`config.mk`:
```
export PLATFORM = asap7
export DESIGN_NAME = operand_loader
export DESIGN_NICKNAME = d
export VERILOG_FILES = /design/src/rtl/operand_loader.sv
export SDC_FILE = /design/constraint.sdc
export NUM_CORES = 1
export LEC_CHECK = 0
export BUFFER_PORTS_ARGS = -buffer_cell BUFx2_ASAP7_75t_R
export CORE_MARGIN = 1
export CORE_UTILIZATION = 30
export CORNER = TC
export DETAILED_ROUTE_END_ITERATION = 10
export MAX_ROUTING_LAYER = M5
export PLACE_DENSITY = 0.59
export REMOVE_ABC_BUFFERS = 1
export SLEW_MARGIN = 20
export SYNTH_ARGS = -nofsm -noshare
export SYNTH_HDL_FRONTEND = slang
export SYNTH_SLANG_ARGS = --single-unit
export TNS_END_PERCENT = 30
```
`constraint.sdc`:
```
# times in ps, capacitances in fF
create_clock -name clk -period 350 [get_ports clk]
set_clock_uncertainty 5 [all_clocks]
set_input_delay 52.5 -clock clk [delete_from_list [all_inputs] [get_ports clk]]
set_output_delay 52.5 -clock clk [all_outputs]
set_load 2 [all_outputs]
```
`src/rtl/operand_loader.sv`:
```
// Captures two 4-bit operands from the slide switches on successive debounced
// presses of a bouncy load button, then shows them as a valid pair.
module operand_loader #(
    parameter int DB_COUNT = 500000
) (
    input  logic       clk,
    input  logic       clr,
    input  logic [3:0] sw,
    input  logic       btn,
    output logic [3:0] a,
    output logic [3:0] b,
    output logic       valid,
    output logic [1:0] phase
);

    typedef enum logic [1:0] {
        LOAD_A = 2'b00,
        LOAD_B = 2'b01,
        SHOW   = 2'b10
    } state_t;

    localparam logic [19:0] CNT_MAX = 20'(DB_COUNT - 1);

    logic        sync1_q, sync1_d;
    logic        sync2_q, sync2_d;
    logic        stable_q, stable_d;
    logic        stable_dly_q, stable_dly_d;
    logic [19:0] cnt_q, cnt_d;
    logic [1:0]  state_q, state_d;
    logic [3:0]  a_q, a_d;
    logic [3:0]  b_q, b_d;
    logic        valid_q, valid_d;
    logic        press;

    // A flip of the debounced level needs DB_COUNT consecutive mismatching samples.
    always_comb begin
        sync1_d      = btn;
        sync2_d      = sync1_q;
        stable_d     = stable_q;
        stable_dly_d = stable_q;
        cnt_d        = '0;
        if (sync2_q != stable_q) begin
            if (cnt_q >= CNT_MAX) begin
                stable_d = sync2_q;
            end else begin
                cnt_d = cnt_q + 20'd1;
            end
        end
    end

    assign press = stable_q & ~stable_dly_q;

    always_comb begin
        state_d = state_q;
        a_d     = a_q;
        b_d     = b_q;
        valid_d = valid_q;
        case (state_q)
            LOAD_A: begin
                if (press) begin
                    a_d     = sw;
                    state_d = LOAD_B;
                end
            end
            LOAD_B: begin
                if (press) begin
                    b_d     = sw;
                    valid_d = 1'b1;
                    state_d = SHOW;
                end
            end
            SHOW: begin
                if (press) begin
                    valid_d = 1'b0;
                    state_d = LOAD_A;
                end
            end
            default: begin
                valid_d = 1'b0;
                state_d = LOAD_A;
            end
        endcase
    end

    always_ff @(posedge clk) begin
        if (!clr) begin
            sync1_q      <= 1'b0;
            sync2_q      <= 1'b0;
            stable_q     <= 1'b0;
            stable_dly_q <= 1'b0;
            cnt_q        <= '0;
            state_q      <= LOAD_A;
            a_q          <= '0;
            b_q          <= '0;
            valid_q      <= 1'b0;
        end else begin
            sync1_q      <= sync1_d;
            sync2_q      <= sync2_d;
            stable_q     <= stable_d;
            stable_dly_q <= stable_dly_d;
            cnt_q        <= cnt_d;
            state_q      <= state_d;
            a_q          <= a_d;
            b_q          <= b_d;
            valid_q      <= valid_d;
        end
    end

    assign a     = a_q;
    assign b     = b_q;
    assign valid = valid_q;
    assign phase = state_q;

endmodule

```
==> results of run 1 <==
logic make-up after synthesis:
group / count (synthesis) / share of synthesized area
AOI/OAI and AO/OA: 29 / 0.1592
xor gates and xnor gates: 5 / 0.03633
buffers and inverters: 26 / 0.07133
DFF: 35 / 0.4624
other: 1 / 0.001982
and+or+nand+nor: 65 / 0.2688
state kept, by name (all words and copies together) (netlist names):
register and cells:
cnt_q 20, a 4, b 4, phase 2
stable_dly_d 1, stable_dly_q 1, sync1_q 1, sync2_q 1
valid 1
per-layer routing:
| layer | GRT usage | share of wire | wire (µm) |
|---|---|---|---|
| M2 | 0.08837 | 0.50 | 155 |
| M3 | 0.06112 | 0.41 | 128 |
| M4 | 0.01752 | 0.061 | 19 |
| M5 | 0.01254 | 0.023 | 7 |
| M6 | - | 0 | 0 |
| M7 | - | 0 | 0 |
worst max-delay path: cells and delay by family, from the launching register on:
kind,cells,cell delay [ps]
and+or+nand+nor,2,100
DFF,1,73
AOI/OAI and AO/OA,2,111
power by group through the flow:
stage | registers, mW | logic, mW | clock network (mW)
floorplan | 0.125 | 0.00484 | 0
CTS | 0.120 | 0.00783 | 0.0617
detailed placement | 0.125 | 0.00779 | 0
global route | 0.120 | 0.00828 | 0.0651
global placement | 0.125 | 0.00783 | 0
finish | 0.120 | 0.00772 | 0.0600
area by class of cell:
class,count,area [µm²]
Clock inverter,2,0.1458
Tie cell,1,0.04374
Clock buffer,6,0.4374
Tap cell,62,1.808
Timing Repair Buffer,18,1.327
Sequential cell,35,10.21
Multi-Input combinational cell,99,10.25
Fill cell,330,46.36
Inverter,19,0.8311
cell usage after synthesis (6+ instances only):
| cell type | instances | area (µm²) |
|---|---|---|
| INVx1 | 19 | 0.8311 |
| OR4x1 | 8 | 0.8165 |
| DFFHQNx1 | 35 | 10.21 |
| AND3x1 | 11 | 0.9623 |
| NAND2x1 | 14 | 1.225 |
| AND2x2 | 8 | 0.6998 |
| OR3x1 | 8 | 0.6998 |
| OAI21x1 | 6 | 0.6998 |
| NOR2x1 | 6 | 0.5249 |
| OA211x2 | 12 | 1.400 |
per-stage QoR:
stage	cell area, µm²	worst slack [ps]
floorplan	21.33	60.96
global placement	24.47	62.60
detailed placement	24.47	61.17
CTS	25.05	58.71
global route	25.05	49.49
finish	25.05	58.23
cell usage in the layout (no fill, tap or decap):
master    count
XNOR2x2       1
OR3x1         8
OA21x2        3
INVx1        19
BUFx2        23
OR5x1         2
OR2x2         4
NOR2x1        6
AO31x2        2
AND3x1       11
AND4x1        2
AND2x2        8
BUFx3         1
OAI21x1       6
AO21x1        4
INVx3         2
AND5x1        1
AOI21x1       1
NAND2x1      14
OA211x2      12
XOR2x2        4
AND3x2        1
AOI211x1      1
TIELOx1       1
OR4x1         8
DFFHQNx1     35
worst paths after layout:
check	endpoint	startpoint	slack (ps)
hold / removal	sync1_q	btn	7
hold reg to reg	sync2_q	sync1_q	43
setup reg to reg	cnt_q[14]	cnt_q[15]	58
setup / recovery	cnt_q[14]	cnt_q[15]	58
==> impl_metrics.ini, run 1 <==
[timing]
finalMaxSlewViolations = 0
hold_viol = 0
fin_setup_tns_ps = 0
hold_slack_ps = 6.875
fmaxAchievable_ghz = 3.427
worstMarginPinSlew_ps = 85.80
relSlewSlack = 0.7319
period_share = 0.8336
rsz0062_at_grt = false
setup_viol = 0
fin_crit_ps = 291.8

[power_and_ir_drop]
p_per_area_nw_per_um2 = 7484
vdd_ir_drop_max_mv = 1.318
p_seq_frac = 0.639
power.leakage_nw = 22.02
power.total_mw = 0.1875
p_clk_frac = 0.320
internal_power_mw = 0.1422
switching_power_mw = 0.04521
comb_power_share = 0.041
swShare = 0.2412

[setup_path]
cp.required_ps = 396
arrival_ps = 337
critical_path_class = reg2reg
rr_worst_depth = 4
critPathCaptureType = flip-flop
slowest_delay_ps = 73
crit_chain = OR4x1 -> OR5x1 -> OA211x2 -> OA211x2
crit_top_cell = OA211x2
cp_max_fo = 18
cpMaxStageDelayCell = DFFHQNx1
start_kind = flip-flop

[route]
drc = 0
first_pass_iters = 3
via_per_inst = 5.471
vias = 1324
drtIter0Drc = 36
wl_per_cell_um = 1.285
wl_um = 311
drtAntennaViolNets = 0

[clocking]
cts.repair.resized = 0
path_clk_slew_ps = 36
cts_buffers = 5
cts_max_path_buffers = 2
cts_sinks = 35
postCtsSetupBuffers = 0
cts_hold_buf = 0
clk_latency_ps = 52
cts_tree = built
cts_root_buf = BUFx2
htree_levels = 2

[synth]
yosysUniqueCellTypes = 26
avgSynthCellArea_um2 = 0.1371
netlist_area_um2 = 22.07
yosysWarnings = 1
syn_inst = 161
synth_ff_type = DFFHQNx1
synth-seq-cells = 35
async_flop_share = 0
ys_seq_area_frac = 0.4624

[run]
drv_cap = 0

[grt]
grt_pass1_wl_um = 528
grt_max_degree = 19
grt_usage = 0.04740
overflow = 0
grt_pass1_vias = 1252

[floorplan]
num_rows = 31
core_um2 = 71.41
ioPinCount = 18
die_area_um2 = 111.9
die_w_um = 10.58
die-height_um = 10.58
initial_utilization = 0.3091

[placed_design]
gp_congestion = 0.4934
dp_hpwl_um = 225.9
numPortBuffers = 17
dpl.cell_count = 234

[final_layout]
fin_cells = 242
nets = 186
drive_above_1_share = 0.3389
final_util = 0.3508
n_antenna_cell = 0
area_growth_pct = 13.47

[outcome]
status = finished clean

[worst_hold_path]
hold_class = in2reg
hold_depth = 2
(Power assumes the default switching activity.)
==> inputs of run 2 (changes only) <==
--- a/config.mk
+++ b/config.mk
@@ -11,7 +11,7 @@
 export CORNER = TC
 export DETAILED_ROUTE_END_ITERATION = 10
 export MAX_ROUTING_LAYER = M5
-export PLACE_DENSITY = 0.59
+export PLACE_DENSITY = 0.61
 export REMOVE_ABC_BUFFERS = 1
 export SLEW_MARGIN = 20
 export SYNTH_ARGS = -nofsm -noshare
==> constraint.sdc (replaced) <==
# times in ps, capacitances in fF
create_clock -name clk -period 240 [get_ports clk]
set_clock_uncertainty 5 [all_clocks]
set_input_delay 36 -clock clk [delete_from_list [all_inputs] [get_ports clk]]
set_output_delay 36 -clock clk [all_outputs]
set_load 2 [all_outputs]
==> run 2 against run 1 <==
Effect of this change:
- the flow now finishes with violations (setup timing)
- wire length up 10%
- clock power grew 75%
- clock-buffer cell count unchanged
- die area stayed put
- sequential power rose by 45%
- critical path depth grew 1
- first-iteration DRC count increased by 11%
- hold slack got worse by 2.0 ps
- sequential share of layout area decreased by 4.7 points
- core utilization is 4.5 points higher
==> impl_metrics.ini, run 2 (synthesis results as in run 1) <==
[placed_design]
dp_hpwl_um = 255.9
numPortBuffers = 17
gp_congestion = 0.5279
pre_cts_ws_ps = -30.63

[route]
drtAntennaViolNets = 0
first_pass_iters = 2
wl_m4_um = 22
drc = 0
drt-m2-wl_um = 164
dr_wl_m3_um = 152
wl_um = 342
via_per_inst = 5.462
vias = 1502
drtIter0Drc = 40
wl_per_cell_um = 1.244

[setup_path]
path_delay_family = simple AND/OR/NAND/NOR gates
cp.required_ps = 275
crit_top_cell = AND3x1
r2r_start = cnt_q[10]
arrival_ps = 288
worst-r2r-setup-slack_ps = -14
critPathCaptureType = flip-flop
start_kind = flip-flop
rr_worst_depth = 5
r2r-end = cnt_q[4]
crit_chain = AND3x1 -> AND5x1 -> OA211x2 -> BUFx6f -> AND3x1
cpMaxStageDelayCell = DFFHQNx1
cp_max_fo = 8
critical_path_class = reg2reg
critPathBufInv = 1
slowest_delay_ps = 68

[worst_hold_path]
hold_depth = 2
hold_end = b[2]
min_from = sw[2]
hold_class = in2reg

[floorplan]
die_area_um2 = 111.9
ioPinCount = 18
initial_utilization = 0.3091
die_w_um = 10.58
core_um2 = 71.41
num_rows = 31
die-height_um = 10.58

[final_layout]
top_register = cnt_q
mostFrequentLayoutCells = DFFHQNx1 (35), BUFx3 (29), BUFx2 (23), INVx1 (19), NAND2x1 (14)
layout_commonest_cell = DFFHQNx1
area_growth_pct = 28.14
largest_reg_flops = 20
fillers = 357
final_util = 0.3961
drive_above_1_share = 0.4413
n_antenna_cell = 0
nets = 219

[clocking]
cts_max_path_buffers = 2
cts_buffers = 5
cts_sinks = 35
clk_latency_ps = 53
path_clk_slew_ps = 37
cts_tree = built
cts_root_buf = BUFx2
htree_levels = 2

[run]
drv_cap = 0

[grt]
grt_max_degree = 14
grt_pass1_vias = 1382
grt_usage = 0.05155
grt_pass1_wl_um = 585
overflow = 0

[timing]
relSlewSlack = 0.7333
fin_ws_ps = -13.77
setup_viol = 19
period_share = 1.057
fin_crit_ps = 253.8
fin_setup_tns_ps = -232.8
worstMarginPinSlew_ps = 85.35
finalMaxSlewViolations = 0
fmaxAchievable_ghz = 3.941
hold_viol = 0
rsz0062_at_grt = true

[power_and_ir_drop]
p_per_area_nw_per_um2 = 10380
vdd_ir_drop_max_mv = 2.095
power.leakage_nw = 29.21

[outcome]
violations = setup timing
status = finished, violations left
## run 2: cell types whose count changed in the layout (fill, tap and decap cells not counted)
cell	before	now
BUFx10	0	1
BUFx3	1	29
BUFx6f	0	3
INVx3	2	1
INVx5	0	1
OR4x2	0	1
## run 2: worst max path at each step
| stage | start | endpoint | slack (ps) | cells past startpoint |
|---|---|---|---|---|
| final | cnt_q[10] | cnt_q[4] | -14 | 5 |
| after CTS | cnt_q[0] | cnt_q[11] | -14 | 5 |
| after detailed placement | cnt_q[4] | cnt_q[18] | -31 | 4 |
| after global routing | cnt_q[4] | cnt_q[10] | -23 | 5 |
| after floorplan | cnt_q[0] | cnt_q[13] | -49 | 4 |
| after global placement | cnt_q[4] | cnt_q[18] | -26 | 4 |
## run 2: through the flow
step           cell area, µm²  std cells  total power, mW  hold WS [ps]
2_1_floorplan           21.33        154           0.1893         33.77
3_3_place_gp            27.21        264           0.1957         45.11
3_5_place_dp            27.21        264           0.1958         45.02
4_1_cts                 28.29        275           0.2963         3.485
5_1_grt                 28.29        275           0.3022        0.3089
6_report                28.29        275           0.2936         4.883
## run 2: cell type report
cell class              instances  area, µm²  share of cell area
multi-input cells             100      10.37              0.3665
tie cells                       1    0.04374            0.001546
repair buffers                 50      4.287              0.1515
well taps                      62      1.808             0.06392
inverters                      19     0.8311             0.02938
flip-flops and latches         35      10.21              0.3608
clock inverters                 2     0.1750            0.006186
clock buffers                   6     0.5686             0.02010
## run 2: worst register-to-register path, stage by stage, from the launching register on
cell and delay [ps]:
DFFHQNx1 68, AND3x1 29, AND5x1 45, OA211x2 42, BUFx6f 26, AND3x1 25
## run 2: timing repair
action / CTS / global route
setup buffers: 1 / 0
hold buffers: 1 / 0
endpoints found under the setup margin: 20 / 20
resized for setup: 2 / 0
hold endpoints to repair: 1 / 0
gates cloned: 1 / 0
pin swaps: 10 / 3
## run 2: metal layers
metal	part of all wire	vias to the layer above	GRT usage
M4	0.064	5	0.01825
M5	0.0088	0	0.008359
M2	0.48	800	0.09443
M1	-	652	-
M6	0	0	-
M3	0.44	45	0.07233
M7	0	-	-
## run 2: where the power goes
| part | leakage, nW | switching [mW] | total [mW] | internal [mW] |
|---|---|---|---|---|
| registers | 7.69 | 0.00115 | 0.174 | 0.173 |
| logic | 20.7 | 0.00654 | 0.0139 | 0.00732 |
| clock network | 0.853 | 0.0623 | 0.105 | 0.0431 |
